This design was run with modified .lib files in place of the original ASAP7 PDK's. Gate delays, capacitances and power were changed (see the excerpt below), so these are not the results of the original ASAP7. The PDK's .lef, .gds and wire RC files are unchanged.

--- config.mk ---
export PLATFORM = asap7
export DESIGN_NAME = uart_cmd_responder_flat
export DESIGN_NICKNAME = d
export VERILOG_FILES = /design/src/rtl/uart_cmd_pkg.sv /design/src/rtl/uart_cmd_if.sv /design/src/rtl/uart_cmd_regfile.sv /design/src/rtl/uart_cmd_responder.sv /design/src/flat_wrapper.sv
export SDC_FILE = /design/constraint.sdc
export NUM_CORES = 1
export LEC_CHECK = 0
export BC_NLDM_LIB_FILES = /design/modified/asap7sc7p5t_AO_RVT_FF_nldm_211120.lib /design/modified/asap7sc7p5t_INVBUF_RVT_FF_nldm_220122.lib /design/modified/asap7sc7p5t_OA_RVT_FF_nldm_211120.lib /design/modified/asap7sc7p5t_SIMPLE_RVT_FF_nldm_211120.lib /design/modified/asap7sc7p5t_SEQ_RVT_FF_nldm_220123.lib
export BUFFER_PORTS_ARGS = -buffer_cell BUFx2_ASAP7_75t_R
export CORE_UTILIZATION = 45
export CORNER = BC
export DETAILED_ROUTE_END_ITERATION = 16
export HOLD_SLACK_MARGIN = 8.0
export PLACE_DENSITY_LB_ADDON = 0.08
export SLEW_MARGIN = 0
export SYNTH_ARGS = -nofsm -noshare
export SYNTH_HDL_FRONTEND = slang
export SYNTH_SLANG_ARGS = --single-unit
--- constraint.sdc ---
# times in ps, capacitances in fF
create_clock -name clock_i -period 260 [get_ports clock_i]
set_input_delay 26 -clock clock_i [delete_from_list [all_inputs] [get_ports clock_i]]
set_output_delay 26 -clock clock_i [all_outputs]
set_load 3 [all_outputs]
--- src/rtl/uart_cmd_pkg.sv ---
// Shared constants and FSM state type for the UART register peek/poke responder.
package uart_cmd_pkg;

    localparam logic [7:0] OP_WRITE = 8'h57;
    localparam logic [7:0] OP_READ  = 8'h52;
    localparam logic [7:0] RSP_OK   = 8'h4B;
    localparam logic [7:0] RSP_ERR  = 8'h3F;

    typedef enum logic [3:0] {
        ST_IDLE,
        ST_OP_REL,
        ST_GET_ADDR,
        ST_ADDR_REL,
        ST_GET_DATA,
        ST_DATA_REL,
        ST_EXEC,
        ST_TX_REQ,
        ST_TX_START,
        ST_TX_DONE
    } state_t;

    function automatic logic addr_valid(input logic [7:0] addr, input int unsigned num_regs);
        return 32'(addr) < num_regs;
    endfunction

endpackage

--- src/rtl/uart_cmd_if.sv ---
// Parallel byte handshake between the uart top (slave) and the command responder (master).
interface uart_cmd_if;

    logic [7:0] uart_rx_data_i;
    logic       uart_ready_i;
    logic       uart_ack_n_o;
    logic [7:0] uart_tx_data_o;
    logic       uart_write_n_o;
    logic       uart_busy_i;

    modport master (
        input  uart_rx_data_i, uart_ready_i, uart_busy_i,
        output uart_ack_n_o, uart_tx_data_o, uart_write_n_o
    );

    modport slave (
        output uart_rx_data_i, uart_ready_i, uart_busy_i,
        input  uart_ack_n_o, uart_tx_data_o, uart_write_n_o
    );

endinterface

--- src/rtl/uart_cmd_regfile.sv ---
// NUM_REGS x 8-bit register file with single write port, one combinational read port and flat output.
module uart_cmd_regfile #(
    parameter int unsigned NUM_REGS = 16
) (
    input  logic                    clk,
    input  logic                    rst_n,
    input  logic                    we,
    input  logic [7:0]              addr,
    input  logic [7:0]              wdata,
    output logic [7:0]              rd_data,
    output logic [8*NUM_REGS-1:0]   regs
);

    always_ff @(posedge clk or negedge rst_n) begin
        if (!rst_n) begin
            regs <= '0;
        end else if (we) begin
            for (int unsigned k = 0; k < NUM_REGS; k++) begin
                if (32'(addr) == k) regs[8*k +: 8] <= wdata;
            end
        end
    end

    // Out-of-range addresses read as zero; the FSM never returns them.
    always_comb begin
        rd_data = '0;
        for (int unsigned k = 0; k < NUM_REGS; k++) begin
            if (32'(addr) == k) rd_data = regs[8*k +: 8];
        end
    end

endmodule

--- src/rtl/uart_cmd_responder.sv ---
// Command responder: 'W' addr data / 'R' addr over the uart byte handshake, answers 'K', data or '?'.
// Optional inter-byte timeout enabled by defining UART_CMD_TIMEOUT_EN.
module uart_cmd_responder
    import uart_cmd_pkg::*;
#(
    parameter int unsigned NUM_REGS       = 16,
    parameter int unsigned TIMEOUT_CYCLES = 520800
) (
    input  logic                    clock_i,
    input  logic                    reset_i,
    uart_cmd_if.master              uart,
    output logic [8*NUM_REGS-1:0]   regs_o,
    output logic                    cmd_err_o
);

    state_t     state;
    logic [7:0] opcode;
    logic [7:0] addr;
    logic [7:0] wdata;
    logic [7:0] rd_data;
    logic       is_write;
    logic       is_read;
    logic       cmd_bad;
    logic       reg_we;
    logic       tmo_hit;

    assign is_write = (opcode == OP_WRITE);
    assign is_read  = (opcode == OP_READ);
    assign cmd_bad  = !(is_write || is_read) || !addr_valid(addr, NUM_REGS);
    assign reg_we   = (state == ST_EXEC) && is_write && !cmd_bad;

    uart_cmd_regfile #(.NUM_REGS(NUM_REGS)) u_regfile (
        .clk     (clock_i),
        .rst_n   (reset_i),
        .we      (reg_we),
        .addr    (addr),
        .wdata   (wdata),
        .rd_data (rd_data),
        .regs    (regs_o)
    );

`ifdef UART_CMD_TIMEOUT_EN
    logic [31:0] tmo_cnt;
    logic        in_get;

    assign in_get  = (state == ST_GET_ADDR) || (state == ST_GET_DATA);
    assign tmo_hit = in_get && (tmo_cnt >= 32'(TIMEOUT_CYCLES) - 32'd1);

    always_ff @(posedge clock_i or negedge reset_i) begin
        if (!reset_i) begin
            tmo_cnt <= '0;
        end else if (!uart.uart_ack_n_o || state == ST_IDLE) begin
            tmo_cnt <= '0;
        end else if (in_get) begin
            tmo_cnt <= tmo_cnt + 32'd1;
        end
    end
`else
    assign tmo_hit = 1'b0;
`endif

    always_ff @(posedge clock_i or negedge reset_i) begin
        if (!reset_i) begin
            state               <= ST_IDLE;
            opcode              <= '0;
            addr                <= '0;
            wdata               <= '0;
            uart.uart_ack_n_o   <= 1'b1;
            uart.uart_write_n_o <= 1'b1;
            uart.uart_tx_data_o <= '0;
            cmd_err_o           <= 1'b0;
        end else begin
            // Strobes default inactive so every assertion below lasts exactly one cycle.
            uart.uart_ack_n_o   <= 1'b1;
            uart.uart_write_n_o <= 1'b1;
            cmd_err_o           <= 1'b0;
            case (state)
                ST_IDLE: if (uart.uart_ready_i) begin
                    opcode            <= uart.uart_rx_data_i;
                    uart.uart_ack_n_o <= 1'b0;
                    state             <= ST_OP_REL;
                end
                ST_OP_REL: if (!uart.uart_ready_i) begin
                    if (is_write || is_read) begin
                        state <= ST_GET_ADDR;
                    end else begin
                        cmd_err_o <= 1'b1;
                        state     <= ST_EXEC;
                    end
                end
                ST_GET_ADDR: if (tmo_hit) begin
                    cmd_err_o <= 1'b1;
                    state     <= ST_IDLE;
                end else if (uart.uart_ready_i) begin
                    addr              <= uart.uart_rx_data_i;
                    uart.uart_ack_n_o <= 1'b0;
                    state             <= ST_ADDR_REL;
                end
                ST_ADDR_REL: if (!uart.uart_ready_i) begin
                    if (is_write) begin
                        state <= ST_GET_DATA;
                    end else begin
                        cmd_err_o <= cmd_bad;
                        state     <= ST_EXEC;
                    end
                end
                ST_GET_DATA: if (tmo_hit) begin
                    cmd_err_o <= 1'b1;
                    state     <= ST_IDLE;
                end else if (uart.uart_ready_i) begin
                    wdata             <= uart.uart_rx_data_i;
                    uart.uart_ack_n_o <= 1'b0;
                    state             <= ST_DATA_REL;
                end
                ST_DATA_REL: if (!uart.uart_ready_i) begin
                    cmd_err_o <= cmd_bad;
                    state     <= ST_EXEC;
                end
                ST_EXEC: begin
                    uart.uart_tx_data_o <= cmd_bad  ? RSP_ERR :
                                           is_write ? RSP_OK  : rd_data;
                    state               <= ST_TX_REQ;
                end
                ST_TX_REQ: if (!uart.uart_busy_i) begin
                    uart.uart_write_n_o <= 1'b0;
                    state               <= ST_TX_START;
                end
                ST_TX_START: if (uart.uart_busy_i) state <= ST_TX_DONE;
                ST_TX_DONE:  if (!uart.uart_busy_i) state <= ST_IDLE;
                default: state <= ST_IDLE;
            endcase
        end
    end

endmodule

--- src/flat_wrapper.sv ---
// flat-port wrapper written by rule: the top's interface ports become plain ports
module uart_cmd_responder_flat import uart_cmd_pkg::*;
#(
    parameter int unsigned NUM_REGS       = 16,
    parameter int unsigned TIMEOUT_CYCLES = 520800
)
  (clock_i, reset_i, regs_o, cmd_err_o, uart_uart_rx_data_i, uart_uart_ready_i, uart_uart_busy_i, uart_uart_ack_n_o, uart_uart_tx_data_o, uart_uart_write_n_o);
  uart_cmd_if uart_i ();
  input  logic clock_i;
  input  logic reset_i;
  output logic [8*NUM_REGS-1:0] regs_o;
  output logic cmd_err_o;
  input wire logic [$bits(uart_i.uart_rx_data_i)-1:0] uart_uart_rx_data_i;
  input wire logic [$bits(uart_i.uart_ready_i)-1:0] uart_uart_ready_i;
  input wire logic [$bits(uart_i.uart_busy_i)-1:0] uart_uart_busy_i;
  output wire logic [$bits(uart_i.uart_ack_n_o)-1:0] uart_uart_ack_n_o;
  output wire logic [$bits(uart_i.uart_tx_data_o)-1:0] uart_uart_tx_data_o;
  output wire logic [$bits(uart_i.uart_write_n_o)-1:0] uart_uart_write_n_o;
  assign uart_i.uart_rx_data_i = uart_uart_rx_data_i;
  assign uart_i.uart_ready_i = uart_uart_ready_i;
  assign uart_i.uart_busy_i = uart_uart_busy_i;
  assign uart_uart_ack_n_o = uart_i.uart_ack_n_o;
  assign uart_uart_tx_data_o = uart_i.uart_tx_data_o;
  assign uart_uart_write_n_o = uart_i.uart_write_n_o;
  uart_cmd_responder #(.NUM_REGS(NUM_REGS), .TIMEOUT_CYCLES(TIMEOUT_CYCLES)) u_core (.clock_i(clock_i), .reset_i(reset_i), .uart(uart_i), .regs_o(regs_o), .cmd_err_o(cmd_err_o));
endmodule
--- asap7_excerpts/config.mk ---
# From asap7/config.mk (excerpt)
# The design's config.mk overrides what is set with ?=.
export DONT_USE_CELLS          = *x1p*_ASAP7* *xp*_ASAP7*
export DONT_USE_CELLS          += SDF* ICG*
export MIN_ROUTING_LAYER       ?= M2
export MIN_CLK_ROUTING_LAYER   ?= M4
export MAX_ROUTING_LAYER       ?= M7
--- asap7_excerpts/tech.lef ---
# From asap7/lef/asap7_tech_1x_201209.lef (excerpt)
LAYER M1
  TYPE ROUTING ;
  DIRECTION VERTICAL ;
  PITCH 0.036 ;
  WIDTH 0.018 ;
END M1
LAYER M2
  TYPE ROUTING ;
  DIRECTION HORIZONTAL ;
  WIDTH 0.018 ;
  PITCH 0.045 0.036 ;
END M2
LAYER M3
  TYPE ROUTING ;
  DIRECTION VERTICAL ;
  PITCH 0.036 ;
  WIDTH 0.018 ;
END M3
LAYER M4
  TYPE ROUTING ;
  DIRECTION HORIZONTAL ;
  PITCH 0.048 ;
  WIDTH 0.024 ;
END M4
LAYER M5
  TYPE ROUTING ;
  DIRECTION VERTICAL ;
  PITCH 0.048 ;
  WIDTH 0.024 ;
END M5
LAYER M6
  TYPE ROUTING ;
  DIRECTION HORIZONTAL ;
  PITCH 0.064 ;
  WIDTH 0.032 ;
END M6
LAYER M7
  TYPE ROUTING ;
  DIRECTION VERTICAL ;
  PITCH 0.064 ;
  WIDTH 0.032 ;
  TYPE ROUTING ;
  DIRECTION VERTICAL ;
END M7
# From asap7/lef/asap7sc7p5t_28_R_1x_220121a.lef (excerpt)
SITE asap7sc7p5t
  CLASS CORE ;
  SIZE 0.054 BY 0.270 ;
END asap7sc7p5t
--- asap7_excerpts/setRC.tcl ---
# From asap7/setRC.tcl (excerpt)
# Resistance in kohm and capacitance in fF, per um of wire. Final timing uses extracted values instead.
set_layer_rc -layer M2 -resistance 4.62311E-02 -capacitance 1.84542E-01
set_layer_rc -layer M3 -resistance 3.63251E-02 -capacitance 1.53955E-01
set_layer_rc -layer M4 -resistance 2.03083E-02 -capacitance 1.89434E-01
set_layer_rc -layer M5 -resistance 1.93005E-02 -capacitance 1.71593E-01
set_layer_rc -layer M6 -resistance 1.18619E-02 -capacitance 1.76146E-01
set_layer_rc -layer M7 -resistance 1.25311E-02 -capacitance 1.47030E-01
set_wire_rc -signal -resistance 3.23151E-02 -capacitance 1.73323E-01
set_wire_rc -clock -resistance 5.13971E-02 -capacitance 1.44549E-01
--- asap7_excerpts/modified/cells.lib ---
/* modified .lib (not the original values) */
/* Excerpt of the modified library that the flow read. Cells: for some kinds of gate, the type with
   the most instances after synthesis of run 1. Some cells of the worst setup path after synthesis
   of run 1 are included. Delay tables are given for some arcs of that path, cut to the rows and
   columns near its slews and loads. Of an arc's conditions, only those that set its delay on the
   path are kept. The other tables are samples, cut to their first index points. Units and nominal
   conditions, the same in each file, are given once. Other cells, attributes and tables are
   omitted. */
/* /design/modified/asap7sc7p5t_AO_RVT_FF_nldm_211120.lib (modified) */
library (asap7sc7p5t_AO_RVT_FF_nldm_211120) {
  delay_model : table_lookup;
  capacitive_load_unit (1,ff);
  leakage_power_unit : "1pW";
  time_unit : "1ps";
  voltage_unit : "1V";
  nom_voltage : 0.77;
  lu_table_template (delay_template_7x7_x1) {
    variable_1 : input_net_transition;
    variable_2 : total_output_net_capacitance;
  }
  cell (AO21x1_ASAP7_75t_R) {
    area : 0.08748;
    leakage_power () {
      value : 100.058;
    }
    pin (Y) {
      direction : output;
      function : "(A1 * A2) + (B)";
      max_capacitance : 46.08;
    }
    pin (A1) {
      direction : input;
      capacitance : 0.651008;
    }
    pin (A2) {
      direction : input;
      capacitance : 0.665882;
    }
    pin (B) {
      direction : input;
      capacitance : 0.666186;
    }
  }
  cell (AO221x1_ASAP7_75t_R) {
    area : 0.1458;
    pin (Y) {
      direction : output;
      function : "(A1 * A2) + (B1 * B2) + (C)";
      max_capacitance : 46.08;
      timing () {
        related_pin : "C";
        timing_sense : positive_unate;
        timing_type : combinational;
        when : "(A1 * !A2 * B1 * !B2)";
        cell_fall (delay_template_7x7_x1) {
          index_1 ("5, 10");
          index_2 ("0.72, 1.44, 2.88");
          values ( \
            "18.6709, 20.9543, 24.7505", \
            "19.6718, 21.9635, 25.7574" \
          );
        }
      }
    }
    pin (A1) {
      direction : input;
      capacitance : 0.550618;
    }
    pin (A2) {
      direction : input;
      capacitance : 0.514723;
    }
    pin (B1) {
      direction : input;
      capacitance : 0.598957;
    }
    pin (B2) {
      direction : input;
      capacitance : 0.564465;
    }
    pin (C) {
      direction : input;
      capacitance : 0.561133;
    }
  }
  cell (AOI22x1_ASAP7_75t_R) {
    area : 0.1458;
    pin (Y) {
      direction : output;
      function : "(!A1 * !B1) + (!A1 * !B2) + (!A2 * !B1) + (!A2 * !B2)";
      max_capacitance : 46.08;
      timing () {
        related_pin : "B2";
        timing_sense : negative_unate;
        timing_type : combinational;
        when : "(!A1 * A2 * B1)";
        cell_rise (delay_template_7x7_x1) {
          index_1 ("10, 20");
          index_2 ("0.72, 1.44, 2.88");
          values ( \
            "8.85882, 10.5784, 13.9538", \
            "10.4462, 12.4376, 16.018" \
          );
        }
      }
    }
    pin (A1) {
      direction : input;
      capacitance : 1.25886;
    }
    pin (A2) {
      direction : input;
      capacitance : 1.40171;
    }
    pin (B1) {
      direction : input;
      capacitance : 1.15835;
    }
    pin (B2) {
      direction : input;
      capacitance : 1.31099;
    }
  }
}
/* /design/modified/asap7sc7p5t_INVBUF_RVT_FF_nldm_220122.lib (modified) */
library (asap7sc7p5t_INVBUF_RVT_FF_nldm_211120) {
  lu_table_template (delay_template_7x7_x1) {
    variable_1 : input_net_transition;
    variable_2 : total_output_net_capacitance;
  }
  cell (BUFx2_ASAP7_75t_R) {
    area : 0.0729;
    leakage_power () {
      value : 158.301;
    }
    pin (Y) {
      direction : output;
      function : "A";
      max_capacitance : 92.16;
      timing () {
        related_pin : "A";
        timing_sense : positive_unate;
        timing_type : combinational;
        cell_rise (delay_template_7x7_x1) {
          index_1 ("5, 10");
          index_2 ("1.44, 2.88, 5.76");
          values ( \
            "11.4214, 13.4798, 17.1297", \
            "12.7938, 14.8469, 18.4991" \
          );
        }
      }
    }
    pin (A) {
      direction : input;
      capacitance : 0.675139;
    }
  }
  cell (INVx1_ASAP7_75t_R) {
    area : 0.04374;
    leakage_power () {
      value : 37.1825;
    }
    pin (Y) {
      direction : output;
      function : "!A";
      max_capacitance : 46.08;
    }
    pin (A) {
      direction : input;
      capacitance : 0.881994;
    }
  }
  cell (INVx4_ASAP7_75t_R) {
    area : 0.08748;
    pin (Y) {
      direction : output;
      function : "!A";
      max_capacitance : 184.32;
      timing () {
        related_pin : "A";
        timing_sense : negative_unate;
        timing_type : combinational;
        cell_fall (delay_template_7x7_x1) {
          index_1 ("20, 40, 80");
          index_2 ("2.88, 5.76");
          values ( \
            "10.8378, 15.1155", \
            "13.5606, 19.3394", \
            "16.7773, 24.4034" \
          );
        }
      }
    }
    pin (A) {
      direction : input;
      capacitance : 3.34536;
    }
  }
}
/* /design/modified/asap7sc7p5t_OA_RVT_FF_nldm_211120.lib (modified) */
library (asap7sc7p5t_OA_RVT_FF_nldm_211120) {
  lu_table_template (delay_template_7x7_x1) {
    variable_1 : input_net_transition;
    variable_2 : total_output_net_capacitance;
  }
  power_lut_template (power_template_7x7_x1) {
    variable_1 : input_transition_time;
    variable_2 : total_output_net_capacitance;
  }
  cell (OA211x2_ASAP7_75t_R) {
    area : 0.11664;
    pin (Y) {
      direction : output;
      function : "(A1 * B * C) + (A2 * B * C)";
      max_capacitance : 92.16;
      timing () {
        related_pin : "B";
        timing_sense : positive_unate;
        timing_type : combinational;
        when : "(A1 * A2 * C)";
        cell_fall (delay_template_7x7_x1) {
          index_1 ("10, 20");
          index_2 ("1.44, 2.88");
          values ( \
            "24.439, 27.0271", \
            "27.254, 29.8457" \
          );
        }
      }
    }
    pin (A1) {
      direction : input;
      capacitance : 0.497873;
    }
    pin (A2) {
      direction : input;
      capacitance : 0.524785;
    }
    pin (B) {
      direction : input;
      capacitance : 0.402056;
    }
    pin (C) {
      direction : input;
      capacitance : 0.41148;
    }
  }
  cell (OA21x2_ASAP7_75t_R) {
    area : 0.10206;
    leakage_power () {
      value : 222.579;
    }
    pin (Y) {
      direction : output;
      function : "(A1 * B) + (A2 * B)";
      max_capacitance : 92.16;
      internal_power () {
        related_pin : "B";
        when : "(!A1 * A2)";
        rise_power (power_template_7x7_x1) {
          index_1 ("5, 10");
          index_2 ("1.44, 2.88");
          values ( \
            "0.130449, 0.136486", \
            "0.126904, 0.132541" \
          );
        }
      }
    }
    pin (A1) {
      direction : input;
      capacitance : 0.568888;
    }
    pin (A2) {
      direction : input;
      capacitance : 0.596611;
    }
    pin (B) {
      direction : input;
      capacitance : 0.585415;
    }
  }
}
/* /design/modified/asap7sc7p5t_SIMPLE_RVT_FF_nldm_211120.lib (modified) */
library (asap7sc7p5t_SIMPLE_RVT_FF_nldm_250407) {
  lu_table_template (delay_template_7x7) {
    variable_1 : input_net_transition;
    variable_2 : total_output_net_capacitance;
  }
  power_lut_template (power_template_7x7) {
    variable_1 : input_transition_time;
    variable_2 : total_output_net_capacitance;
  }
  cell (AND2x2_ASAP7_75t_R) {
    area : 0.08748;
    cell_leakage_power : 96.8729;
    leakage_power () {
      value : 96.8729;
    }
    pin (Y) {
      direction : output;
      function : "(A * B)";
      max_capacitance : 92.16;
    }
    pin (A) {
      direction : input;
      capacitance : 0.520285;
    }
    pin (B) {
      direction : input;
      capacitance : 0.53085;
    }
  }
  cell (AND4x1_ASAP7_75t_R) {
    area : 0.10206;
    pin (Y) {
      direction : output;
      function : "(A * B * C * D)";
      max_capacitance : 46.08;
      timing () {
        related_pin : "A";
        timing_sense : positive_unate;
        timing_type : combinational;
        cell_rise (delay_template_7x7) {
          index_1 ("20, 40");
          index_2 ("1.44, 2.88");
          values ( \
            "24.3713, 28.9472", \
            "28.0177, 32.7263" \
          );
        }
      }
    }
    pin (A) {
      direction : input;
      capacitance : 0.604983;
    }
    pin (B) {
      direction : input;
      capacitance : 0.56475;
    }
    pin (C) {
      direction : input;
      capacitance : 0.563142;
    }
    pin (D) {
      direction : input;
      capacitance : 0.579652;
    }
  }
  cell (NAND2x1_ASAP7_75t_R) {
    area : 0.08748;
    cell_leakage_power : 83.246;
    leakage_power () {
      value : 83.246;
    }
    pin (Y) {
      direction : output;
      function : "(!A) + (!B)";
      max_capacitance : 46.08;
      timing () {
        related_pin : "A";
        timing_sense : negative_unate;
        timing_type : combinational;
        cell_rise (delay_template_7x7) {
          index_1 ("5, 10");
          index_2 ("0.72, 1.44, 2.88");
          values ( \
            "7.52229, 9.46448, 13.2398", \
            "9.11216, 11.066, 14.867" \
          );
        }
      }
      internal_power () {
        related_pin : "B";
        rise_power (power_template_7x7) {
          index_1 ("5, 10");
          index_2 ("0.72, 1.44, 2.88");
          values ( \
            "0.168345, 0.184055, 0.19843", \
            "0.15354, 0.167171, 0.183025" \
          );
        }
      }
    }
    pin (A) {
      direction : input;
      capacitance : 1.21925;
    }
    pin (B) {
      direction : input;
      capacitance : 1.22102;
    }
  }
  cell (NOR2x1_ASAP7_75t_R) {
    area : 0.08748;
    cell_leakage_power : 52.7538;
    leakage_power () {
      value : 52.7538;
    }
    pin (Y) {
      direction : output;
      function : "(!A * !B)";
      max_capacitance : 46.08;
      timing () {
        related_pin : "A";
        timing_sense : negative_unate;
        timing_type : combinational;
        cell_rise (delay_template_7x7) {
          index_1 ("5, 10, 20");
          index_2 ("0.72, 1.44");
          values ( \
            "10.5026, 13.4267", \
            "12.3891, 15.4065", \
            "14.8195, 18.4171" \
          );
        }
      }
    }
    pin (A) {
      direction : input;
      capacitance : 1.23107;
    }
    pin (B) {
      direction : input;
      capacitance : 1.24773;
    }
  }
  cell (OR4x1_ASAP7_75t_R) {
    area : 0.10206;
    cell_leakage_power : 73.0704;
    leakage_power () {
      value : 73.0704;
    }
    pin (Y) {
      direction : output;
      function : "(A) + (B) + (C) + (D)";
      max_capacitance : 46.08;
      timing () {
        related_pin : "A";
        timing_sense : positive_unate;
        timing_type : combinational;
        cell_rise (delay_template_7x7) {
          index_1 ("5, 10, 20");
          index_2 ("0.72, 1.44, 2.88");
          values ( \
            "9.86772, 11.9051, 15.7262", \
            "11.2776, 13.3175, 17.1497", \
            "13.2212, 15.3017, 19.1665" \
          );
        }
      }
    }
    pin (A) {
      direction : input;
      capacitance : 0.742331;
    }
    pin (B) {
      direction : input;
      capacitance : 0.693419;
    }
    pin (C) {
      direction : input;
      capacitance : 0.691937;
    }
    pin (D) {
      direction : input;
      capacitance : 0.712401;
    }
  }
  cell (TIEHIx1_ASAP7_75t_R) {
    area : 0.04374;
    cell_leakage_power : 1.06376;
    leakage_power () {
      value : 1.06376;
    }
    pin (H) {
      direction : output;
      function : "1";
    }
  }
  cell (XOR2x2_ASAP7_75t_R) {
    area : 0.16038;
    cell_leakage_power : 168.76;
    leakage_power () {
      value : 168.76;
    }
    pin (Y) {
      direction : output;
      function : "(A * !B) + (!A * B)";
      max_capacitance : 92.16;
      timing () {
        related_pin : "A";
        timing_sense : non_unate;
        timing_type : combinational;
        cell_rise (delay_template_7x7) {
          index_1 ("5, 10");
          index_2 ("1.44, 2.88, 5.76");
          values ( \
            "20.8891, 23.227, 27.2067", \
            "22.216, 24.5576, 28.5365" \
          );
        }
      }
    }
    pin (A) {
      direction : input;
      capacitance : 1.05558;
    }
    pin (B) {
      direction : input;
      capacitance : 1.14664;
    }
  }
}
/* /design/modified/asap7sc7p5t_SEQ_RVT_FF_nldm_220123.lib (modified) */
library (asap7sc7p5t_SEQ_RVT_FF_nldm_220123) {
  lu_table_template (delay_template_7x7) {
    variable_1 : input_net_transition;
    variable_2 : total_output_net_capacitance;
  }
  power_lut_template (passive_power_template_7x1) {
    variable_1 : input_transition_time;
  }
  cell (DFFASRHQNx1_ASAP7_75t_R) {
    area : 0.37908;
    leakage_power () {
      value : 350.835;
    }
    pin (QN) {
      direction : output;
      function : "IQN";
      max_capacitance : 46.08;
      timing () {
        related_pin : "CLK";
        timing_sense : non_unate;
        timing_type : rising_edge;
        cell_rise (delay_template_7x7) {
          index_1 ("5, 10");
          index_2 ("2.88, 5.76");
          values ( \
            "38.4335, 46.4662", \
            "39.7017, 47.7328" \
          );
        }
      }
    }
    pin (CLK) {
      direction : input;
      capacitance : 0.598751;
      internal_power () {
        when : "(!D * !RESETN * !SETN * !QN)";
        rise_power (passive_power_template_7x1) {
          index_1 ("5, 10");
          values ( \
            "0.317775, 0.313177" \
          );
        }
      }
    }
    pin (D) {
      direction : input;
      capacitance : 0.741881;
    }
    pin (RESETN) {
      direction : input;
      capacitance : 0.955462;
    }
    pin (SETN) {
      direction : input;
      capacitance : 1.38571;
    }
    ff (IQN,IQNN) {
      clear : "!SETN";
      clocked_on : "CLK";
      next_state : "!D";
      preset : "!RESETN";
    }
  }
}
Results with the modified .lib:
### Yosys cells after proc, flatten, opt, wreduce, memory -nomap -nowiden

Cells that the tools add are included.

* logic and storage cells: 130
* register bits: 167

* order comparisons: 1
* multiplexer cells: 40
* equal/unequal tests: 35
* reductions and logical operators: 30

Operator list (number)
* $mux 8: 18
* $eq 8x4->1 const B: 8
* $pmux 4 s10: 1
* $reduce_and 2->1: 19
* $mux 4: 9
* $eq 8x3->1 const B: 4
* $ne 2x2->1 const B: 9
* $eq 4x3->1 const B: 4
* $eq 8x2->1 const B: 2
* $eq 8x7->1 const B: 2
* $mux 1: 9
* $reduce_and 9->1: 1
* $eq 4x2->1 const B: 2
* $eq 4x4->1 const B: 2
* $eq 8x1->1 const B: 1
* $logic_not 8->1: 1
* $lt 8x5->1 const B: 1
* $eq 4x1->1 const B: 1
* $logic_not 4->1: 1
* $logic_not 1->1: 3
* $mux 3: 1
* $pmux 1 s3: 1
* $reduce_or 3->1: 1
* $logic_and 1x1->1: 2
* 2 further kinds: 3

### Longest topological paths before layout

Gate-level depths: netlist of run 1.

* word-level depth: 19
* mapped depth: 10
* depth with buffers taken out: 8

### Modules after synthesis

A second synthesis of run 1 with hierarchy kept.

* cell total of the unflattened synthesis: 948
* area, all modules: 130.681 um^2

Modules (own cells, without submodules)
* uart_cmd_regfile: area each 101.200 um^2, cells an instance 747, seq. area each 48.522 um^2, instances 1
* uart_cmd_responder: area each 29.481 um^2, cells an instance 201, seq. area each 14.784 um^2, instances 1

### Least setup slack after synthesis of run 1

No wires, ideal clock.

* kind: register to register
* start point: reg u_core.addr[3]
* end point: reg, netlist name u_core.uart.uart_tx_data_o[0]
* data arrival time: 211.1 ps
* period minus slack after synthesis: 223.8 ps
* library setup time: 12.7 ps
* slack: 36.2 ps
* data required time: 247.3 ps
* stages on the path, launching flop included: 9
* cells stage by stage: DFFASRHQNx1 AND4x1 AND5x2 INVx4 OA211x2 AO221x1 AO221x1 AO221x1 AOI22x1

* longest elaborated chain between the ends: 19
* elaborated cells on any way between the ends: 37

Ends and longest elaborated chain
* from (decl): RTL line uart_cmd_responder.sv:18 `logic [7:0] addr;`
* from (signal assigned): RTL line uart_cmd_responder.sv:95 `addr <= uart.uart_rx_data_i;`
* $logic_not 8->1: RTL line uart_cmd_regfile.sv:28 `if (32'(addr) == k) rd_data = regs[8*k +: 8];`
* $mux 8 (16 in a row): RTL line uart_cmd_regfile.sv:28
* $mux 8: RTL line uart_cmd_responder.sv:121 `is_write ? RSP_OK : rd_data;`
* $mux 8 (*): RTL line uart_cmd_responder.sv:120 `uart.uart_tx_data_o <= cmd_bad ? RSP_ERR :`

Mark *: on every way between the ends. The rest lies on a longest branch, timed or not.
A chain may end at the register's enable or synchronous reset.

### Final worst setup path of run 1

* start point: reg u_core.addr[3]
* end point: reg, netlist name u_core.uart.uart_tx_data_o[1]

* longest elaborated chain between the ends: 19
* elaborated cells on any way between the ends: 37

Ends and longest elaborated chain (RTL line)
* $logic_not 8->1: uart_cmd_regfile.sv:28
* $mux 8 (16 in a row): uart_cmd_regfile.sv:28
* $mux 8: uart_cmd_responder.sv:121
* $mux 8 (*): uart_cmd_responder.sv:120

Marked as above.

### Use of the excerpt's cells after synthesis of run 1

Instances and area
* DFFASRHQNx1: number 167, area 63.306 um^2
* NAND2x1: number 161, area 14.084 um^2
* INVx1: number 153, area 6.692 um^2
* OA21x2: number 147, area 15.003 um^2
* AO21x1: number 73, area 6.386 um^2
* BUFx2: number 52, area 3.791 um^2
* NOR2x1: number 29, area 2.537 um^2
* AND2x2: number 26, area 2.274 um^2
* AO221x1: number 20, area 2.916 um^2
* OA211x2: number 19, area 2.216 um^2
* AOI22x1: number 8, area 1.166 um^2
* AND4x1: number 3, area 0.306 um^2
* XOR2x2: number 2, area 0.321 um^2
* OR4x1: number 2, area 0.204 um^2
* INVx4: number 2, area 0.175 um^2
* TIEHIx1: number 1, area 0.044 um^2
* types not in the excerpt (23): number 102, area 11.766 um^2
* total: number 967, area 133.188 um^2

### Worst setup path after synthesis of run 1, arc by arc

No wires, ideal clock.

* kind: register to register
* launch clock arrival: 0.0 ps

Arc by arc
* DFFASRHQNx1: pins CLK->QN, edges rise->rise, input transition 0.0 ps, fanout 6, load 4.76 fF, cell delay 42.4 ps
* AND4x1: pins A->Y, edges rise->rise, input transition 31.7 ps, fanout 3, load 2.02 fF, cell delay 28.4 ps
* AND5x2: pins E->Y, edges rise->rise, input transition 17.5 ps, fanout 10, load 8.89 fF, cell delay 40.5 ps
* INVx4: pins A->Y, edges rise->fall, input transition 32.4 ps, fanout 4, load 2.38 fF, cell delay 11.6 ps
* OA211x2: pins B->Y, edges fall->fall, input transition 14.5 ps, fanout 1, load 0.56 fF, cell delay 24.1 ps
* AO221x1: pins C->Y, edges fall->fall, input transition 8.1 ps, fanout 1, load 0.60 fF, cell delay 18.9 ps
* AO221x1: pins B1->Y, edges fall->fall, input transition 7.3 ps, fanout 1, load 0.60 fF, cell delay 17.0 ps
* AO221x1: pins B1->Y, edges fall->fall, input transition 7.3 ps, fanout 1, load 1.31 fF, cell delay 19.2 ps
* AOI22x1: pins B2->Y, edges fall->rise, input transition 10.4 ps, fanout 1, load 0.74 fF, cell delay 9.0 ps

* data arrival time: 211.1 ps
* data required time: 247.3 ps
* slack: 36.2 ps

Results with the modified .lib:
==> results of run 1 <==
-- through the flow --
step	worst slack [ps]	std cells
3_5_place_dp	22.9	1376
6_report	16.3	1449
5_1_grt	12.6	1449
2_1_floorplan	36.2	1133
4_1_cts	17.2	1447
3_3_place_gp	27.7	1376
-- flip-flops by register name (all words and copies together), names as in the netlist --
register / flops
u_core.uart.uart_ack_n_o: 1
u_core.u_regfile.regs: 128
u_core.uart.uart_write_n_o: 1
u_core.cmd_err_o: 1
u_core.uart.uart_tx_data_o: 8
u_core.addr: 8
u_core.state: 4
u_core.opcode: 8
u_core.wdata: 8
-- critical path, stage by stage, from the launching register on --
cell and delay, ps:
DFFASRHQNx1 49, AND4x1 30, AND5x2 42, INVx4 13, OA211x2 25, AO221x1 20, AO221x1 19, AO221x1 21
AOI22x1 10
-- cell families after synthesis --
group           after synthesis  synth area share [%]
simple gates                270                  18.7
other cells                   1                0.0328
buf+inv                     228                  9.60
xor+xnor                      2                 0.241
compound gates              299                  23.9
flops                       167                  47.5
-- metal layers --
layer	part of all wire (%)	global-route usage [%]	vias to the layer above	wire length, um
M5	2.1	2.24	0	77
M2	40	29.7	5953	1440
M3	49	23.9	706	1770
M4	9.8	3.14	95	357
M7	0	0	-	0
M6	0	0	0	0
M1	-	-	3671	-
-- worst max-delay path by stage --
stage / startpoint / endpoint / slack, ps / cells after the start
CTS: u_core.addr[3] / u_core.uart.uart_tx_data_o[1] / 17 / 8
finish: u_core.addr[3] / u_core.uart.uart_tx_data_o[1] / 16 / 8
detailed placement: u_core.addr[3] / u_core.uart.uart_tx_data_o[1] / 23 / 8
global route: u_core.addr[3] / u_core.uart.uart_tx_data_o[1] / 13 / 8
global placement: u_core.addr[3] / u_core.uart.uart_tx_data_o[1] / 28 / 8
floorplan: u_core.addr[3] / u_core.uart.uart_tx_data_o[0] / 36 / 8
-- report_power, final --
part           leakage, uW  switching [uW]  total (uW)  internal, uW
clock network      0.00852             477         973           495
logic                0.108             702        1040           340
registers           0.0318             221         929           708
total                0.149            1400        2940          1540
-- cell usage in the layout (no fill, tap or decap), drive strengths merged --
master       n
NOR2        31
AND4         6
OR3          3
XOR2         2
AO22         4
AO33         1
OA222        3
AO32         7
AOI22        8
OAI21       11
OR5          1
DFFASRHQN  167
OR4          3
AOI221       1
AND5         5
OA21       147
AND3        26
AO221       22
NAND2      161
NAND3        2
OR2          2
AOI21        3
AND2        30
INV        166
OA211       19
AO21        73
BUF        252
TIEHI      167
-- timing repair --
item,in CTS,in global routing
endpoints found under the setup margin,0,0
hold buffers,39,2
setup buffers,0,0
endpoints found under the hold margin,58,3
-- cell type report --
cell class / count / area [um^2]
clock buffers: 22 / 4.48
repair buffers: 230 / 17.5
inverters: 156 / 7.01
fillers: 1695 / 131
clock inverters: 10 / 0.875
multi-input cells: 571 / 57.1
well taps: 126 / 3.67
flip-flops and latches: 167 / 63.3
tie cells: 167 / 7.30
==> impl_results.md, run 1 <==
* Status: completed
* Worst path required time at roughly 300 ps
* # nets final at 1,322
* Library cells used by synthesis at 39
* DR WL/cell at 2.52 um
* Final core utilization at 55.2%
* Synthesis warning total at 1
* Fin. max-slew vios at 0
* Fin crit period at 244 ps
* Asr flop ratio synth at 100%
* # Max-Cap Violations at 0
* Total CTS buffers at 17
* Inserted Diodes at 0
* Worst-Skew Late Latency at around 63 ps
* Worst reg2reg path startpoint: u_core.addr[3]
* Hold_sp: uart_uart_busy_i
* DRC Markers at 0
* ANT nets after route at 0
* Height of the die at 19.2 um
* Vias in the first global route at roughly 9,000
* CTS tree: built
* Post-synthesis sequential area ratio at 47.5%
* First-pass GRT wire length at about 5300 um
* Grt ovf at 0
* Synth area leader: DFFASRHQNx1
* Reg2reg path depth at 8
* DP Area at 153 um^2
* Slew @ Worst Pin at 160 ps
* Post-route cell area at between 150 and 200 um^2
* Hold path cells at 5
* CTS Buffer Depth at 2
* Slew headroom at about half
* Initial core utilization at 45.6%
* HP Class: in -> reg
* Clk sinks at around 170
* Drt total wl at 3650 um
* Commonest cells in the netlist: DFFASRHQNx1, NAND2x1, INVx1
* Hold EP: u_core.state[3]
* Arr. time, crit path at 292 ps
* Internal reg-to-reg setup slack at 16 ps
* Power density cells at around 18,000 nW/um^2
* WS Path Type: reg -> reg
* WHS at 11.9 ps
* I/O pin cnt at 151
* Total track usage at 12.0%
* Syn Inst Count at 967
* Row count at 63
* Synth top area share at 47.5%
* Post-DP HPWL at between 2000 and 3000 um
* Worst setup EP type: flop
* Die width at ~19 um
* Final setup fails at 0
* Die area at 369 um^2
* Fmax achieved at 4100 MHz
* Cell Area, Synth at 133 um^2
* Pre-antenna DRT Iters at 4
* P_leak at 0.149 uW
* Clk slew on worst S/H paths at 14 ps
* Via/cell ratio at about 7.2
* Final period util at 93.7%
* Setup TNS at 0 ps
* Synth top area cells: DFFASRHQNx1, OA21x2, NAND2x1
* PostCTS Resize Cnt at 0
* Yosys reg bits at 167
* Largest net degree at the start of global routing at 38
* Placer Congestion at about 0.62
* RSZ-0062 raised after global routing: false
* Most used DFF post-synth: DFFASRHQNx1
* DR vias at about 10,000
* Clock root buffer: BUFx4
* Max rail drop VDD at about 7600 uV
* RR Endpoint: u_core.uart.uart_tx_data_o[1]
* Area growth, synth to finish at 21.1%
* Proportion of layout cells with a drive suffix above 1 at 36.3%
* Core Area at 292 um^2
* I/O Buffers at 150
* Fin. Hold Viols at 0
* H-tree Lvls at 4
* Initial DRC count at 315
* Clock skew at 7.08 ps
* Pwr Total at 2940 uW
* Startpoint types: flop
* Avg Cell Area, Syn at around 0.14 um^2
* Most instantiated library cell after synthesis: DFFASRHQNx1
* Critical-path maximum fanout at 10
No activity file was read; power rests on OpenSTA's default activity.
==> inputs of run 2 (changes only) <==
--- a/config.mk
+++ b/config.mk
@@ -9,4 +9,5 @@
 export BUFFER_PORTS_ARGS = -buffer_cell BUFx2_ASAP7_75t_R
-export CORE_UTILIZATION = 45
+export CORE_UTILIZATION = 50
 export CORNER = BC
+export CTS_BUF_LIST = BUFx4_ASAP7_75t_R BUFx8_ASAP7_75t_R
 export DETAILED_ROUTE_END_ITERATION = 16
==> constraint.sdc (replaced) <==
# times in ps, capacitances in fF
create_clock -name clock_i -period 260 [get_ports clock_i]
set_input_delay 13 -clock clock_i [delete_from_list [all_inputs] [get_ports clock_i]]
set_output_delay 13 -clock clock_i [all_outputs]
set_load 3 [all_outputs]
Results with the modified .lib:
==> run 2 against run 1 <==
Effect of this change:
- final cell count is 0.21% higher
- worst hold slack worse by 3.7 ps
- total power is 5.2% lower
- worst setup slack worse by 5.1 ps
- highest routed layer unchanged
- via count is 0.72% lower
- die area is 9.0% lower
- sequential cell count stayed put
==> impl_results.md, run 2 (synthesized netlist as in run 1, its figures left out) <==
* Status: completed (unchanged)
* DR WL/cell at 2.41 um (was 2.52 um)
* Combinational power share at 36.3% (was 35.4%)
* RSZ-0062 raised after global routing: false (unchanged)
* Most common library cell in the layout ignoring fill and taps: BUFx2 (unchanged)
* I/O Buffers at 150 (unchanged)
* Clk sinks at 167 (unchanged)
* Dpl ws at 22.7 ps (was 22.9 ps)
* Critical-path cell list: AND4x1, AND5x2, INVx4, OA211x2, AO221x1, AO221x1, AO221x1, AOI22x1 (unchanged)
* WS Path Type: reg -> reg (unchanged)
* Hold_sp: uart_uart_rx_data_i[4] (was uart_uart_busy_i)
* Postcts setup bufs at 0 (unchanged)
* Setup TNS at 0 ps (unchanged)
* H-tree Lvls at 4 (unchanged)
* # Max-Cap Violations at 0 (unchanged)
* P_leak at 0.147 uW (was 0.149 uW)
* Height of the die at 18.3 um (was 19.2 um)
* Slew @ Worst Pin at 168 ps (was 160 ps)
* Final period util at 95.7% (was 93.7%)
* First-pass GRT wire length at 5180 um (was 5330 um)
* Startpoint types: flop (unchanged)
* Reg with most FFs: u_core.u_regfile.regs (unchanged)
* Power density cells at 17,300 nW/um^2 (was 18,300 nW/um^2)
* Reg2reg path depth at 8 (unchanged)
* Seq pwr share at 33.9% (was 31.6%)
* DRC Markers at 0 (unchanged)
* WP buf/inv at 1 (unchanged)
* NetSw at 1420 uW (was 1400 uW)
* ANT nets after route at 0 (unchanged)
* Pre-antenna DRT Iters at 4 (unchanged)
* Inserted Diodes at 0 (unchanged)
* Post-DP HPWL at 2590 um (was 2730 um)
* Worst path required time at 301 ps (was 309 ps)
* Area growth, synth to finish at 21.1% (about the same)
* Placer Congestion at 0.621 (was 0.619)
* PostCTS Resize Cnt at 0 (unchanged)
* Drt total wl at 3500 um (was 3650 um)
* Vias in the first global route at 8,876 (was 9,040)
* Proportion of layout cells with a drive suffix above 1 at 36.7% (was 36.3%)
* Final setup fails at 0 (unchanged)
* Slowest CP cell: DFFASRHQNx1 (unchanged)
* Total track usage at 12.3% (was 12.0%)
* Max rail drop VDD at 9600 uV (was 7650 uV)
* CTS tree: built (unchanged)
* Crit path max-delay family: compound AO/OA/AOI/OAI gates (unchanged)
* Total CTS buffers at 17 (unchanged)
* Internal reg-to-reg setup slack at 11 ps (was 16 ps)
* Fin crit period at 249 ps (was 244 ps)
* Max reg flops at 128 (unchanged)
* Most Frequent Cell on Critical Path: AO221x1 (unchanged)
* Die area at 336 um^2 (was 369 um^2)
* DR vias at 10,400 (about the same)
* Initial core utilization at 50.6% (was 45.6%)
* Hold EP: u_core.wdata[4] (was u_core.state[3])
* CP peak stage delay at 48 ps (was 49 ps)
* Critical-path maximum fanout at 10 (unchanged)
* Fin. max-slew vios at 0 (unchanged)
* Via/cell ratio at 7.13 (was 7.19)
* Most frequent cells in the layout: BUFx2, DFFASRHQNx1, TIEHIx1 (unchanged)
* Fin worst setup slack at 11.2 ps (was 16.3 ps)
* Clock root buffer: BUFx4 (unchanged)
* Worst-Skew Late Latency at 62 ps (was 63 ps)
* Pint at 1370 uW (was 1540 uW)
* Fin. Hold Viols at 0 (unchanged)
* Initial DRC count at 326 (was 315)
* I/O pin cnt at 151 (unchanged)
* Clk slew on worst S/H paths at 19 ps (was 14 ps)
* CTS Buffer Depth at 2 (unchanged)
* Worst reg2reg path startpoint: u_core.addr[3] (unchanged)
* Largest net degree at the start of global routing at 40 (was 38)
* Hold path cells at 6 (was 5)
* Core Area at 263 um^2 (was 292 um^2)
* Die width at 18.3 um (was 19.2 um)
* Clock skew at 10.8 ps (was 7.08 ps)
* Fmax achieved at 4020 MHz (was 4100 MHz)
* RR Endpoint: u_core.uart.uart_tx_data_o[0] (was u_core.uart.uart_tx_data_o[1])
* HP Class: in -> reg (unchanged)
* Worst setup EP type: flop (unchanged)
* Hold-fix buffers, CTS at 52 (was 39)
* Slew headroom at 47.5% (was 50.1%)
* Clock network power share at 29.8% (was 33.0%)
* Sw frac at 51.0% (was 47.6%)
* Layout fillers at 1,537 (was 1,695)
* Arr. time, crit path at 290 ps (was 292 ps)
* Grt ovf at 0 (unchanged)
* # nets final at 1,331 (was 1,322)
* Row count at 60 (was 63)
[run 2: cell types whose count changed in the layout (fill, tap and decap cells not counted), sizes merged]
cell     delta
BUF         +5
CKINVDC     +2
INV         +2
[run 2: per-stage QoR]
stage | std cells | util (%) | power [uW] | hold slack, ps | cell area, um^2
global route | 1452 | 61.3 | 2870 | 8.08 | 161
global placement | 1368 | 58.0 | 1910 | 30.0 | 153
finish | 1452 | 61.3 | 2790 | 8.27 | 161
CTS | 1452 | 61.3 | 2780 | 8.06 | 161
floorplan | 1133 | - | 1750 | -8.41 | 140
detailed placement | 1368 | 58.0 | 1920 | 30.1 | 153
[run 2: layout make-up]
type                       instances  area [um^2]  area share [%]
inverter                         156         7.01            4.35
timing repair buffer             239         18.2            11.3
sequential                       167         63.3            39.2
multi-input combinational        571         57.1            35.4
clock buffer                      18         3.00            1.86
clock inverter                    14         1.95            1.21
tie                              167         7.30            4.53
tap                              120         3.50            2.17
[run 2: per-layer routing]
layer	global-route usage (%)	part of all wire, %	wire, um
M7	0	0	0
M6	0	0	0
M5	2.78	2.5	89
M4	2.70	11	371
M3	24.2	49	1710
M2	31.1	38	1330
[run 2: worst max-delay path by stage]
stage,from,cells past startpoint,endpoint
floorplan,u_core.addr[3],8,u_core.uart.uart_tx_data_o[0]
finish,u_core.addr[3],8,u_core.uart.uart_tx_data_o[0]
CTS,u_core.addr[3],8,u_core.uart.uart_tx_data_o[0]
global route,u_core.addr[3],8,u_core.uart.uart_tx_data_o[0]
global placement,u_core.addr[3],8,u_core.uart.uart_tx_data_o[0]
detailed placement,u_core.addr[3],8,u_core.uart.uart_tx_data_o[0]
[run 2: worst reg2reg max path: stages, from the launching register on]
cell and delay [ps]:
DFFASRHQNx1 48, AND4x1 31, AND5x2 43, INVx4 14
OA211x2 25, AO221x1 20, AO221x1 20, AO221x1 21
AOI22x1 9
[run 2: power by group through the flow]
stage | Sequential [uW] | Clock, uW | Combinational [uW]
2_1_floorplan | 786 | 0 | 966
3_3_place_gp | 960 | 0 | 952
3_5_place_dp | 961 | 0 | 957
4_1_cts | 945 | 832 | 1010
5_1_grt | 954 | 860 | 1060
6_report | 947 | 831 | 1010
==> inputs of run 3 (changes only) <==
CORE_UTILIZATION = 45   (was 50)
Results with the modified .lib:
==> run 3 against run 2 <==
Effect of this change:
- total power shrank 0.59%
- final cell count is 0.69% higher
- non-clock buffer count increased by 4
- worst setup slack gained 8.1 ps
- utilization decreased by 6.1 points
- critical path depth unchanged
- sequential power shrank 5.9%
- clock skew decreased by 3.7 ps
- largest power group unchanged
- sequential share of layout area about the same
- worst hold slack gained 1.8 ps
- first-iteration DRC count down 3.7%
- sequential cell count is the same
==> impl_results.md, run 3 (synthesized netlist as in run 1, its figures left out) <==
* Status: completed (unchanged)
* Height of the die at 19.2 um (was 18.3 um)
* M4 wire len at 359 um (was 371 um)
* Fin crit period at 241 ps (was 249 ps)
* Initial DRC count at 314 (was 326)
* Multi-input logic area at 57.1 um^2 (unchanged)
* I/O pin cnt at 151 (unchanged)
* HP Class: in -> async (was in -> reg)
* PostCTS Resize Cnt at 0 (unchanged)
* Area growth, synth to finish at 21.0% (was 21.1%)
* Grt ovf at 0 (unchanged)
* Proportion of layout cells with a drive suffix above 1 at 36.9% (was 36.7%)
* Clock skew at 7.11 ps (was 10.8 ps)
* Fmax achieved at 4150 MHz (was 4020 MHz)
* ANT nets after route at 0 (unchanged)
* H-tree Lvls at 4 (unchanged)
* # Max-Cap Violations at 0 (unchanged)
* Total track usage at 11.8% (was 12.3%)
* Arr. time, crit path at 284 ps (was 290 ps)
* Internal reg-to-reg setup slack at 19 ps (was 11 ps)
* Post-DP HPWL at 2700 um (was 2590 um)
* Row count at 63 (was 60)
* RSZ-0062 raised after global routing: false (unchanged)
* WS Path Type: reg -> reg (unchanged)
* Fin. max-slew vios at 0 (unchanged)
* Fin. Hold Viols at 0 (unchanged)
* CTS tree: built (unchanged)
* I/O Buffers at 150 (unchanged)
* Initial core utilization at 45.6% (was 50.6%)
* Core Area at 292 um^2 (was 263 um^2)
* Most frequent cells in the layout: BUFx2, DFFASRHQNx1, TIEHIx1 (unchanged)
* Setup TNS at 0 ps (unchanged)
* DR vias at 10,500 (was 10,400)
* Worst setup EP type: flop (unchanged)
* Critical-path cell list: AND4x1, AND5x2, INVx4, OA211x2, AO221x1, AO221x1, AO221x1, AOI22x1 (unchanged)
* Layout fillers at 1,730 (was 1,537)
* Critical-path maximum fanout at 10 (unchanged)
* Inserted Diodes at 0 (unchanged)
* P_leak at 0.148 uW (was 0.147 uW)
* Pwr Total at 2770 uW (was 2790 uW)
* DRC Markers at 0 (unchanged)
* CTS Buffer Depth at 2 (unchanged)
* # nets final at 1,335 (was 1,331)
* WP buf/inv at 1 (unchanged)
* Placer Congestion at 0.622 (was 0.621)
* Worst-Skew Late Latency at 59 ps (was 62 ps)
* Slowest CP cell: DFFASRHQNx1 (unchanged)
* Pre-antenna DRT Iters at 4 (unchanged)
* Startpoint types: flop (unchanged)
* Clock root buffer: BUFx4 (unchanged)
* Die area at 369 um^2 (was 336 um^2)
* Die width at 19.2 um (was 18.3 um)
* Clk slew on worst S/H paths at 16 ps (was 19 ps)
* Max reg flops at 128 (unchanged)
* Slew headroom at 48.6% (was 47.5%)
* Reg with most FFs: u_core.u_regfile.regs (unchanged)
* Sequential cell area at 63.3 um^2 (unchanged)
* First-pass GRT wire length at 5270 um (was 5180 um)
* Worst path required time at 303 ps (was 301 ps)
* Vias in the first global route at 9,124 (was 8,876)
* Postcts setup bufs at 0 (unchanged)
* Slew @ Worst Pin at 164 ps (was 168 ps)
* DR WL/cell at 2.46 um (was 2.41 um)
* Most Frequent Cell on Critical Path: AO221x1 (unchanged)
* CP peak stage delay at 47 ps (was 48 ps)
* Final period util at 92.6% (was 95.7%)
* Largest net degree at the start of global routing at 37 (was 40)
* Max rail drop VDD at 8180 uV (was 9600 uV)
* Wl on M2 at 1400 um (was 1330 um)
* Clk sinks at 167 (unchanged)
* Via/cell ratio at 7.15 (was 7.13)
* Drt total wl at 3590 um (was 3500 um)
* Most common library cell in the layout ignoring fill and taps: BUFx2 (unchanged)
* Crit path max-delay family: compound AO/OA/AOI/OAI gates (unchanged)
* M3 WL post-DR at 1750 um (was 1710 um)
* Final setup fails at 0 (unchanged)
* Total CTS buffers at 17 (unchanged)
* Power density cells at 17,200 nW/um^2 (was 17,300 nW/um^2)
run 3: repair_timing:
action,4_1_cts,5_1_grt
hold buffers,51,0
hold endpoints to repair,66,0
setup endpoints to repair,0,0
run 3: final timing paths:
path | end | depth (start not counted) | start
setup / recovery | u_core.uart.uart_tx_data_o[1] | 8 | u_core.addr[3]
hold / removal | u_core.u_regfile.regs[26] | 5 | reset_i
setup reg to reg | u_core.uart.uart_tx_data_o[1] | 8 | u_core.addr[3]
hold reg to reg | u_core.uart.uart_tx_data_o[3] | 1 | u_core.uart.uart_tx_data_o[3]
max in group asynchronous | u_core.uart.uart_ack_n_o | 5 | reset_i
min in group clock_i | u_core.uart.uart_write_n_o | 4 | uart_uart_busy_i
run 3: layout make-up:
class / count / share of cell area [%]
repair buffers: 243 / 11.6
inverters: 156 / 4.35
tie cells: 167 / 4.53
flip-flops and latches: 167 / 39.3
clock inverters: 14 / 0.714
multi-input cells: 571 / 35.4
well taps: 126 / 2.28
clock buffers: 18 / 1.91
run 3: tightest hold or removal path: stages:
cell	delay [ps]
BUFx2	9
BUFx2	10
BUFx2	10
BUFx3	18
BUFx6f	21
run 3: layer usage:
metal	GRT usage, %	vias up
M4	2.93	100
M1	-	3697
M2	28.7	5921
M5	2.38	2
M6	0	0
M3	23.8	740
M7	0	-
run 3: power breakdown:
group          internal (uW)  leakage [uW]  switching [uW]
Clock                    326       0.00580             457
Combinational            353         0.110             747
Sequential               707        0.0318             184
Total                   1390         0.148            1390
run 3: stage by stage:
| step | cell area [um^2] | setup WS [ps] | utilization (%) | hold WS, ps | instances |
|---|---|---|---|---|---|
| floorplan | 140 | 36.2 | - | -8.41 | 1133 |
| global placement | 153 | 27.7 | 52.5 | 30.6 | 1379 |
| detailed placement | 153 | 25.2 | 52.5 | 30.6 | 1379 |
| CTS | 161 | 20.9 | 55.2 | 9.82 | 1462 |
| global route | 161 | 13.3 | 55.2 | 9.12 | 1462 |
| finish | 161 | 19.3 | 55.2 | 10.1 | 1462 |
